<file path="src/rtl/clock_set_ctrl.sv">
// rtl/clock_set_ctrl.sv - hh:mm:ss keeper with debounced three-key set mode
//
// Purpose: owns the hour/min/sec registers and advances them on tick_1hz
// while in RUN. Three raw push-buttons (mode/inc/dec) are synchronized,
// debounced and turned into one-cycle press pulses that drive the set-mode
// FSM (RUN -> SET_H -> SET_M -> SET_S -> RUN). Set mode auto-exits after
// TIMEOUT_S idle seconds. Produces blink masks and the top-of-hour chime LED.
//
// Ports:
//   clk        in   system clock, rising edge
//   rst_n      in   asynchronous active-low reset
//   tick_1hz   in   one-cycle enable, once per second
//   tick_2hz   in   one-cycle enable, twice per second
//   key_mode   in   raw active-high button
//   key_inc    in   raw active-high button
//   key_dec    in   raw active-high button
//   hour       out  0..23
//   min        out  0..59
//   sec        out  0..59
//   mode       out  0 RUN, 1 SET_H, 2 SET_M, 3 SET_S
//   blink_mask out  [2] hour, [1] min, [0] sec blank request
//   led_chime  out  chime LED
module clock_set_ctrl #(
  parameter int DEBOUNCE_CYC = 20000,
  parameter int TIMEOUT_S    = 30
) (
  input  logic       clk,
  input  logic       rst_n,
  input  logic       tick_1hz,
  input  logic       tick_2hz,
  input  logic       key_mode,
  input  logic       key_inc,
  input  logic       key_dec,
  output logic [4:0] hour,
  output logic [5:0] min,
  output logic [5:0] sec,
  output logic [1:0] mode,
  output logic [2:0] blink_mask,
  output logic       led_chime
);

  localparam int DW = (DEBOUNCE_CYC > 2) ? $clog2(DEBOUNCE_CYC) : 1;
  localparam int TW = $clog2(TIMEOUT_S + 1);

  typedef enum logic [1:0] {RUN = 2'd0, SET_H = 2'd1, SET_M = 2'd2, SET_S = 2'd3} mode_t;

  mode_t state;

  // Key path, bit order: [0] mode, [1] inc, [2] dec
  logic [2:0]    raw;
  logic [2:0]    sync1, sync2, deb, deb_d, press;
  logic [DW-1:0] db_cnt [3];

  assign raw = {key_dec, key_inc, key_mode};

  always_ff @(posedge clk or negedge rst_n) begin
    if (!rst_n) begin
      sync1 <= '0;
      sync2 <= '0;
      deb   <= '0;
      deb_d <= '0;
      press <= '0;
      for (int i = 0; i < 3; i++) db_cnt[i] <= '0;
    end else begin
      sync1 <= raw;
      sync2 <= sync1;
      deb_d <= deb;
      // Rising edge of the debounced level only; releases make no pulse.
      press <= deb & ~deb_d;
      for (int i = 0; i < 3; i++) begin
        if (sync2[i] != deb[i]) begin
          if (db_cnt[i] == DW'(DEBOUNCE_CYC - 1)) begin
            deb[i]    <= ~deb[i];
            db_cnt[i] <= '0;
          end else begin
            db_cnt[i] <= db_cnt[i] + 1'b1;
          end
        end else begin
          db_cnt[i] <= '0;
        end
      end
    end
  end

  logic press_mode, inc_ok, dec_ok, any_press, edit_press;
  assign press_mode = press[0];
  assign any_press  = |press;
  // inc and dec in the same cycle cancel; a mode press drops both.
  assign inc_ok     = press[1] & ~press[2] & ~press_mode;
  assign dec_ok     = press[2] & ~press[1] & ~press_mode;
  assign edit_press = (press[1] | press[2]) & ~press_mode;

  logic [TW-1:0] to_cnt;
  logic          blink_phase;

  assign mode = state;

  always_ff @(posedge clk or negedge rst_n) begin
    if (!rst_n) begin
      state       <= RUN;
      hour        <= '0;
      min         <= '0;
      sec         <= '0;
      to_cnt      <= '0;
      blink_phase <= 1'b0;
      blink_mask  <= '0;
      led_chime   <= 1'b0;
    end else begin
      // Edits restart the blink so the new value is shown immediately.
      if (state != RUN && edit_press) blink_phase <= 1'b0;
      else if (tick_2hz)              blink_phase <= ~blink_phase;

      // Time counts on the current state, so a RUN->SET_H press still ticks.
      if (state == RUN && tick_1hz) begin
        if (sec == 6'd59) begin
          sec <= '0;
          if (min == 6'd59) begin
            min  <= '0;
            hour <= (hour == 5'd23) ? 5'd0 : hour + 5'd1;
          end else begin
            min <= min + 6'd1;
          end
        end else begin
          sec <= sec + 6'd1;
        end
      end

      case (state)
        SET_H: begin
          if (inc_ok) hour <= (hour == 5'd23) ? 5'd0 : hour + 5'd1;
          if (dec_ok) hour <= (hour == 5'd0) ? 5'd23 : hour - 5'd1;
        end
        SET_M: begin
          if (inc_ok) min <= (min == 6'd59) ? 6'd0 : min + 6'd1;
          if (dec_ok) min <= (min == 6'd0) ? 6'd59 : min - 6'd1;
        end
        SET_S: begin
          if (inc_ok || dec_ok) sec <= '0;
        end
        default: ;
      endcase

      if (press_mode) begin
        state  <= mode_t'(state + 2'd1);
        to_cnt <= '0;
      end else if (state == RUN) begin
        to_cnt <= '0;
      end else if (any_press) begin
        to_cnt <= '0;
      end else if (tick_1hz) begin
        if (to_cnt == TW'(TIMEOUT_S - 1)) begin
          state  <= RUN;
          to_cnt <= '0;
        end else begin
          to_cnt <= to_cnt + 1'b1;
        end
      end

      case (state)
        SET_H:   blink_mask <= {blink_phase, 2'b00};
        SET_M:   blink_mask <= {1'b0, blink_phase, 1'b0};
        SET_S:   blink_mask <= {2'b00, blink_phase};
        default: blink_mask <= 3'b000;
      endcase

      led_chime <= (state == RUN && min == 6'd59 && sec >= 6'd55) ? blink_phase : 1'b0;
    end
  end

endmodule
</file>
<file path="config.mk">
export PLATFORM = ihp-sg13g2
export DESIGN_NAME = clock_set_ctrl
export DESIGN_NICKNAME = d
export VERILOG_FILES = /design/src/rtl/clock_set_ctrl.sv
export SDC_FILE = /design/constraint.sdc
export NUM_CORES = 1
export LEC_CHECK = 0
export ABC_AREA = 1
export BUFFER_PORTS_ARGS = -buffer_cell sg13g2_buf_2
export CORE_ASPECT_RATIO = 2
export CORE_UTILIZATION = 43
export CTS_CLUSTER_DIAMETER = 50
export CTS_CLUSTER_SIZE = 7
export DETAILED_ROUTE_END_ITERATION = 12
export SYNTH_ARGS = -nofsm -noshare
export SYNTH_HDL_FRONTEND = slang
export SYNTH_SLANG_ARGS = --single-unit
</file>
<file path="constraint.sdc">
create_clock -name clk -period 1.45 [get_ports clk]
set_input_delay 0.29 -clock clk [delete_from_list [all_inputs] [get_ports clk]]
set_output_delay 0.29 -clock clk [all_outputs]
set_load 0.02 [all_outputs]
</file>
==> impl_metrics.json, run 1 <==
{
  "yosys.area.top_type": "dfrbpq_1",
  "pin_count": 30,
  "die-area_um2": 28800,
  "row_count": 49,
  "cts_hold_buf": 0,
  "first_iter_violations": 165,
  "yosys_most_used_dff": "dfrbpq_1",
  "outcome": "finished, violations left",
  "crit_fanout": 4,
  "cts_sinks": 89,
  "setup_ws_ns": 0.0742,
  "synth_top_area_share_pct": 57.2,
  "total_power_mw": 6.45,
  "die_w_um": 129,
  "multi_input_area_um2": 2810,
  "relSlewSlack_pct": 90.9,
  "end_kind": "register",
  "firstDrtPassIters": 4,
  "pre_cts_ws_ns": 0.0874,
  "finalMaxSlewViolations": 0,
  "route.metal3.wl_mm": 4.33,
  "synth_area_leaders": "dfrbpq_1 57%, nor2_1 8.3%, nor3_1 6.2%",
  "area_growth_pct": 18.1,
  "p_leak_nw": 572,
  "grt_max_degree": 17,
  "min_path_type": "primary input to register",
  "io_buffers": 29,
  "metal2_length_mm": 7.35,
  "crit_type": "register to register",
  "h-tree-depth": 4,
  "ys_seq_area_share_pct": 57.2,
  "syn_area_per_cell_um2": 15.7,
  "coreArea_um2": 17300,
  "violations": "fanout limit",
  "fin_skew_ns": 0.00673,
  "place_hpwl_mm": 9.19,
  "finalCritPeriodShare_pct": 94.9,
  "fin_hold_ws_ns": 0.0812,
  "start_kind": "register",
  "wl_mm": 12.0,
  "hold_depth": 1,
  "n_antenna_cell": 0,
  "fin_area_um2": 9000,
  "dr.max_layer_used": "Metal4",
  "nWellTaps": 0,
  "power_density_nw_per_um2": 716,
  "max_freq_ghz": 0.727,
  "yosys-top-cells-count": "89 x dfrbpq_1, 87 x nor2_1, 84 x inv_1, 52 x nor3_1, 45 x nand2_1",
  "hold_viol_final": 0,
  "layout-drive-gt1-share_pct": 13.6,
  "fin_tns_setup_ns": 0,
  "synthSimpleGateAreaFrac_pct": 27.7,
  "viasPerCell": 5.77,
  "chipHeight_um": 223,
  "yosysMostFrequentCell": "dfrbpq_1",
  "antenna_found_initial": 0,
  "synth_nets": 494,
  "drv_fanout": 1,
  "synth_seq_cells": 89,
  "ff_latch_area_um2": 4360,
  "min_period_ns": 1.38,
  "synthCells": 487,
  "initial_core_util_pct": 44.0,
  "ys_warn_count": 1,
  "yosysUniqueCellTypes": 26,
  "place_congestion": 0.464,
  "max-cap-violations": 0,
  "grt_pass1_vias": 3255,
  "fin_nets": 581,
  "cts_buffers": 17,
  "tightest_slew_ns": 0.228,
  "rsz0062_at_grt": "yes",
  "fill_cells": 964,
  "synthXorXnorAreaFrac_pct": 1.33,
  "synth.mux.area_fraction_pct": 0.476,
  "r2r_cells": 9,
  "clk_path_buf_depth": 2,
  "postPlaceCellArea_um2": 8140,
  "cp.required_ns": 1.62,
  "wl_metal4_um": 279,
  "drc": 0,
  "vias": 3340,
  "syn_area_um2": 7620,
  "grt_overflow": 0,
  "synth_compound_area_share_pct": 7.07,
  "synth_comb_area_leader": "simple AND/OR/NAND/NOR gates",
  "clk_latency_ns": 0.30,
  "tritoncts": "done",
  "clk_pin_slew_ns": 0.03,
  "grt_usage_pct": 6.04,
  "wl_per_cell_um": 20.7,
  "crit_arrival_ns": 1.55,
  "grt_pass1_wl_mm": 19.7,
  "ir_drop_v": 0.00959,
  "cts_root_buf": "buf_8",
  "setup_viol": 0,
  "route.antenna.remaining_nets": 0
}
==> final timing paths <==
path | start | to | slack, ns
worst max register to register | db_cnt[15]$_DFF_PN0_ | db_cnt[29]$_DFF_PN0_ | 0.07
worst min register to register | sync1[2]$_DFF_PN0_ | sync2[2]$_DFF_PN0_ | 0.19
max in group asynchronous | rst_n | blink_mask[0]$_DFF_PN0_ | 0.81
min in group asynchronous | rst_n | db_cnt[37]$_DFF_PN0_ | 0.24
worst min-delay path | key_inc | sync1[1]$_DFF_PN0_ | 0.08
worst max-delay path | db_cnt[15]$_DFF_PN0_ | db_cnt[29]$_DFF_PN0_ | 0.07
==> sequential cells by signal, summed over array words and instances, names as in the netlist, 5 cells and up <==
name,cells
db_cnt,45
min,6
hour,5
sec,6
to_cnt,5
==> stage by stage <==
stage	util, %	cells
floorplan	-	487
global placement	46.9	547
detailed placement	46.9	547
CTS	51.5	571
global route	51.9	579
finish	51.9	579
==> layout make-up <==
type	count	area share, %
inverter	86	5.26
clock buffer	17	8.32
timing repair buffer	68	6.35
multi-input combinational	312	31.2
sequential	89	48.5
clock inverter	7	0.423
==> where the power goes <==
part / internal, mW / switching (mW)
registers: 3.54 / 0.0762
logic: 0.146 / 0.275
clock network: 1.66 / 0.748
total: 5.34 / 1.10
==> kinds of logic after synthesis <==
kind of cell	Yosys count
buf+inv	86
xor+xnor	7
simple gates	247
compound gates	56
mux	2
flops	89
==> worst max-delay path: stages, from the launching register on <==
cell      delay (ns)
dfrbpq_2        0.19
nand2_2         0.07
nor3_2          0.14
nand3_1         0.17
nor3_2          0.13
nand3_1         0.16
nor3_2          0.19
nand2_2         0.09
nand2b_2        0.03
nor2b_1         0.08
==> layer usage <==
layer	global-route usage, %	vias up
Metal5	0	-
Metal4	0.0154	0
Metal3	7.86	61
Metal2	17.1	1453
Metal1	-	1826
==> repair_timing <==
item                                    4_1_cts  5_1_grt
endpoints found under the hold margin         0        0
endpoints found under the setup margin        0        7
resized for setup                             0        5
setup buffers                                 0        8
==> cell usage in the layout, fill, tap and decap left out, types with 16 or more instances in the layout <==
cell / count
buf_1: 33
buf_2: 34
nand3_1: 17
buf_16: 16
o21ai_1: 21
inv_1: 90
nor2_1: 87
nor3_1: 52
nand2_1: 45
dfrbpq_1: 87
a21oi_1: 26
No activity file was read; power rests on OpenSTA's default activity.
==> run 2: changes to the inputs <==
Settings changed: CTS_CLUSTER_DIAMETER 50 to 40, SETUP_SLACK_MARGIN set to 0.2.
==> run 2 against run 1 <==
The run still ends with fanout limit unresolved. Global-route usage rose by 0.22 points. Die area did not move. Clock skew fell by 0.0016 ns. Combinational power rose by 4.8%. Flip-flop and latch count did not move. Clock power rose by 4%. Cell count rose by 8.5%. Worst hold slack got worse by 0.00073 ns. Critical endpoint is now db_cnt[18]$_DFF_PN0_. Largest cell class unchanged.
==> impl_metrics.json, run 2 (synthesis results as in run 1) <==
{
  "nWellTaps": 0,
  "cts_root_buf": "buf_8",
  "drc": 0,
  "rsz0062_at_grt": "yes",
  "chipHeight_um": 223,
  "tightest_slew_ns": 0.234,
  "place_hpwl_mm": 9.31,
  "grt_pass1_wl_mm": 20.4,
  "tritoncts": "done",
  "initial_core_util_pct": 44.0,
  "r2r_setup_slack_ns": 0.15,
  "r2r_cells": 15,
  "die_w_um": 129,
  "clk_path_buf_depth": 2,
  "fin_skew_ns": 0.00514,
  "relSlewSlack_pct": 90.7,
  "setup_viol": 0,
  "coreArea_um2": 17300,
  "route.antenna.remaining_nets": 0,
  "antenna_found_initial": 0,
  "cts_hold_buf": 0,
  "ir_drop_v": 0.00683,
  "place_congestion": 0.473,
  "area_growth_pct": 25.2,
  "hold_viol_final": 0,
  "layout-drive-gt1-share_pct": 20.9,
  "end_kind": "register",
  "crit_arrival_ns": 1.47,
  "viasPerCell": 5.87,
  "h-tree-depth": 4,
  "top_regs": "db_cnt x45, min x6, sec x6",
  "firstDrtPassIters": 5,
  "cts_sinks": 89,
  "setup_ws_ns": 0.150,
  "violations": "fanout limit",
  "wl_per_cell_um": 21.2,
  "clk_latency_ns": 0.29,
  "fin_nets": 622,
  "hold_depth": 1,
  "grt_pass1_vias": 3350,
  "final_util_pct": 55.0,
  "first_iter_violations": 239,
  "clk_pin_slew_ns": 0.03,
  "grt_max_degree": 17,
  "power_density_nw_per_um2": 690,
  "row_count": 49,
  "outcome": "finished, violations left",
  "top_register": "db_cnt",
  "min_path_type": "primary input to register",
  "pre_cts_ws_ns": 0.0745,
  "finalMaxSlewViolations": 0,
  "p_leak_nw": 544,
  "r2r_start": "db_cnt[16]$_DFF_PN0_",
  "pin_count": 30,
  "timing.hold.worst.start": "key_dec",
  "hold_path_end": "sync1[2]$_DFF_PN0_",
  "finalCritPeriodShare_pct": 89.7,
  "io_buffers": 29,
  "min_period_ns": 1.30,
  "wl_mm": 13.3,
  "n_antenna_cell": 0,
  "ff_latch_area_um2": 4380,
  "crit_type": "register to register",
  "vias": 3687,
  "r2r_end": "db_cnt[18]$_DFF_PN0_",
  "cts_buffers": 17,
  "drv_fanout": 1,
  "grt_overflow": 0,
  "largest_reg_flops": 45,
  "fin_tns_setup_ns": 0,
  "stdcell_count": 628,
  "multi_input_area_um2": 2910,
  "start_kind": "register",
  "cp.required_ns": 1.62,
  "crit_fanout": 2,
  "dp.cells": 541,
  "max_freq_ghz": 0.769,
  "mostFrequentLayoutCells": "81 x inv_1, 81 x nor2_1, 76 x dfrbpq_1",
  "die-area_um2": 28800,
  "fill_cells": 961,
  "grt_usage_pct": 6.27,
  "max-cap-violations": 0
}
[run 2: cell count changes in the layout (fill, tap and decap cells not counted), moves of 5 or more]
| cell | delta |
|---|---|
| buf_1 | +40 |
| nor3_2 | +5 |
| dfrbpq_1 | -11 |
| buf_2 | +6 |
| nor2_1 | -6 |
| dfrbpq_2 | +11 |
| nand2_2 | +7 |
| inv_2 | +8 |
| nand2_1 | -7 |
| nor2_2 | +6 |
| inv_1 | -9 |
| nor3_1 | -5 |
[run 2: critical path: stages, from the launching register on]
cell and delay, ns:
dfrbpq_2 0.19, nand2_2 0.07, buf_1 0.07, buf_1 0.06, buf_1 0.06, buf_1 0.06
buf_1 0.06, buf_1 0.06, buf_1 0.06, buf_1 0.06, buf_2 0.08, buf_8 0.08
buf_8 0.07, nor2_2 0.06, nor2_1 0.04, nor3_1 0.08
[run 2: worst max path at each step]
stage,from,end,cells past startpoint
2_1_floorplan,mode[0]$_DFFE_PN0P_,hour[4]$_DFF_PN0_,9
3_3_place_gp,tick_1hz,hour[4]$_DFF_PN0_,10
3_5_place_dp,tick_1hz,hour[4]$_DFF_PN0_,10
4_1_cts,db_cnt[17]$_DFF_PN0_,db_cnt[29]$_DFF_PN0_,9
5_1_grt,db_cnt[16]$_DFF_PN0_,db_cnt[18]$_DFF_PN0_,15
6_report,db_cnt[16]$_DFF_PN0_,db_cnt[18]$_DFF_PN0_,15
[run 2: per-stage QoR]
stage	power, mW	area, µm²	hold WS (ns)
3_5_place_dp	4.06	8100	0.185
4_1_cts	6.59	9180	0.0691
6_report	6.58	9540	0.0804
3_3_place_gp	4.05	8100	0.186
5_1_grt	6.77	9540	0.0607
2_1_floorplan	3.87	7640	0.184
[run 2: area by class of cell]
cell class | instances | area share [%]
Timing Repair Buffer | 109 | 9.55
Clock inverter | 7 | 0.399
Inverter | 86 | 5.17
Clock buffer | 25 | 8.46
Sequential cell | 89 | 45.9
Multi-Input combinational cell | 312 | 30.5
[run 2: per-layer routing]
layer | routed length, µm | track usage [%] | share of wire (%) | vias up
Metal1 | - | - | - | 1922
Metal2 | 7980 | 17.9 | 60 | 1635
Metal3 | 4600 | 7.88 | 35 | 130
Metal4 | 700 | 0.185 | 5.3 | 0
Metal5 | 0 | 0 | 0 | -
[run 2: timing repair]
item,4_1_cts,5_1_grt
setup endpoints to repair,14,28
setup buffers,29,26
pin swaps,12,26
gates resized for setup,6,47
[run 2: power breakdown]
part | switching, mW | total [mW] | internal, mW
sequential | 0.0883 | 3.63 | 3.55
combinational | 0.281 | 0.441 | 0.159
clock | 0.779 | 2.51 | 1.73
==> run 3: changes to the inputs <==
Settings changed: CELL_PAD_IN_SITES_DETAIL_PLACEMENT set to 0, CELL_PAD_IN_SITES_GLOBAL_PLACEMENT set to 2, CORE_UTILIZATION 43 to 40, PLACE_DENSITY_LB_ADDON set to 0.1, REMOVE_ABC_BUFFERS set to 1.
==> run 3 against run 2 <==
The run still ends with fanout limit unresolved. Worst hold slack gained 0.0021 ns. Count of clock-buffer cells in the layout shrank 8. Die area grew 5.9%. Combinational power grew 8.2%. Via count shrank 4.4%. Sequential power is essentially flat. Critical path type unchanged. First-iteration DRC count shrank 38%. Design area grew 0.99%. Register-to-register slack gained 0.03 ns. Clock skew is essentially flat. Critical path depth is the same. Cell count grew 1.4%.
==> impl_metrics.json, run 3 (synthesis results as in run 1) <==
{
  "power_density_nw_per_um2": 678,
  "mostFrequentLayoutCells": "84 x buf_1, 83 x inv_1, 78 x nor2_1",
  "violations": "fanout limit",
  "place_congestion": 0.458,
  "r2r_start": "db_cnt[15]$_DFF_PN0_",
  "min_period_ns": 1.27,
  "wl_per_cell_um": 21.5,
  "place_hpwl_mm": 10.2,
  "timing.hold.worst.start": "key_dec",
  "grt_pass1_vias": 3385,
  "seqPwrFrac_pct": 55.5,
  "metal4_usage_pct": 0.0311,
  "clk_latency_ns": 0.30,
  "route.antenna.remaining_nets": 0,
  "metal3_usage_pct": 7.97,
  "max_freq_ghz": 0.786,
  "r2r_cells": 15,
  "p_leak_nw": 610,
  "layout-drive-gt1-share_pct": 20.4,
  "r2r_end": "db_cnt[16]$_DFF_PN0_",
  "first_iter_violations": 147,
  "min_path_type": "primary input to register",
  "grt_pass1_wl_mm": 21.5,
  "top_regs": "db_cnt x45, min x6, sec x6",
  "firstDrtPassIters": 4,
  "fin_hold_ws_ns": 0.0825,
  "cts_buffers": 17,
  "drv_fanout": 1,
  "grt_use_metal2_pct": 19.0,
  "area_growth_pct": 26.4,
  "wl_mm": 13.7,
  "crit_type": "register to register",
  "initial_core_util_pct": 40.8,
  "n_antenna_cell": 0,
  "gr-max-usage-layer": "Metal2",
  "die_w_um": 133,
  "cts_hold_buf": 0,
  "max-cap-violations": 0,
  "viasPerCell": 5.53,
  "p_int_mw": 5.39,
  "fin_skew_ns": 0.00550,
  "clk_pin_slew_ns": 0.03,
  "coreArea_um2": 18700,
  "vias": 3524,
  "finalCritPeriodShare_pct": 87.8,
  "die-area_um2": 30500,
  "crit_path_start": "db_cnt[15]$_DFF_PN0_",
  "fill_cells": 1117,
  "pin_count": 30,
  "io_buffers": 29,
  "antenna_found_initial": 0,
  "row_count": 51,
  "hold_viol_final": 0,
  "largest_reg_flops": 45,
  "clkPwrFrac_pct": 37.2,
  "hold_depth": 1,
  "start_kind": "register",
  "p_sw_mw": 1.14,
  "finalMaxSlewViolations": 0,
  "chipHeight_um": 230,
  "cp.required_ns": 1.61,
  "total_power_mw": 6.53,
  "fin_nets": 639,
  "layout_commonest_cell": "buf_1",
  "top_register": "db_cnt",
  "ir_drop_v": 0.00495,
  "end_kind": "register",
  "hold_path_end": "sync1[2]$_DFF_PN0_",
  "grt_max_degree": 17,
  "relSlewSlack_pct": 90.7,
  "rsz0062_at_grt": "yes",
  "tightest_slew_ns": 0.233,
  "pwr-share-comb_pct": 7.3,
  "swShare_pct": 17.5,
  "fin_tns_setup_ns": 0,
  "drc": 0,
  "setup_viol": 0,
  "grt_overflow": 0,
  "h-tree-depth": 4,
  "outcome": "finished, violations left",
  "nWellTaps": 0,
  "grt_usage_pct": 6.38,
  "r2r_setup_slack_ns": 0.18,
  "cts_root_buf": "buf_8",
  "tritoncts": "done",
  "crit_fanout": 2,
  "clk_path_buf_depth": 2,
  "crit_arrival_ns": 1.43,
  "cts_sinks": 89
}
[run 3: critical path, cell delays in order, from the launching register on]
cell,delay [ns]
dfrbpq_2,0.19
buf_1,0.07
buf_1,0.06
buf_1,0.06
buf_1,0.06
buf_1,0.06
buf_1,0.07
buf_1,0.07
buf_1,0.07
buf_1,0.06
buf_1,0.06
buf_1,0.06
buf_1,0.06
buf_1,0.07
nor2_1,0.04
nor3_1,0.09
[run 3: routing by layer]
| layer | vias to the layer above | part of all wire (%) | wire length, µm |
|---|---|---|---|
| Metal5 | - | 0 | 0 |
| Metal4 | 0 | 0.79 | 108 |
| Metal3 | 25 | 35 | 4780 |
| Metal2 | 1547 | 64 | 8830 |
| Metal1 | 1952 | - | - |
[run 3: power groups by stage]
| stage | combinational [mW] | clock, mW | sequential (mW) |
|---|---|---|---|
| 2_1_floorplan | 0.193 | 0 | 3.67 |
| 3_3_place_gp | 0.427 | 0 | 3.64 |
| 3_5_place_dp | 0.430 | 0 | 3.64 |
| 4_1_cts | 0.435 | 2.48 | 3.61 |
| 5_1_grt | 0.545 | 2.57 | 3.64 |
| 6_report | 0.477 | 2.43 | 3.63 |
[run 3: what timing repair did]
action / CTS / global route
pin swaps: 17 / 26
gates resized for setup: 4 / 56
setup buffers: 22 / 40
gates cloned: 0 / 0
endpoints found under the setup margin: 11 / 36
[run 3: worst max path at each step]
stage | endpoint | slack, ns | depth (start not counted)
after floorplan | hour[4]$_DFF_PN0_ | 0.15 | 9
after global placement | db_cnt[29]$_DFF_PN0_ | 0.05 | 9
after detailed placement | db_cnt[44]$_DFF_PN0_ | 0.05 | 9
after CTS | db_cnt[29]$_DFF_PN0_ | 0.11 | 9
after global routing | db_cnt[26]$_DFF_PN0_ | 0.04 | 10
final | db_cnt[16]$_DFF_PN0_ | 0.18 | 15
[run 3: area by class of cell]
type                       count  area (µm²)  area share, %
inverter                      86         494           5.12
sequential                    89        4380           45.5
timing repair buffer         126        1050           10.9
clock inverter                 7        38.1          0.395
clock buffer                  17         749           7.78
multi-input combinational    312        2920           30.4
[run 3: metrics by stage]
step	setup WS [ns]	cell area, µm²	utilization, %	std cells
after detailed placement	0.0496	8160	43.7	551
after global placement	0.0532	8160	43.7	551
after floorplan	0.153	7620	-	487
after global routing	0.0405	9640	51.6	637
after CTS	0.107	9120	48.8	597
final	0.177	9640	51.6	637
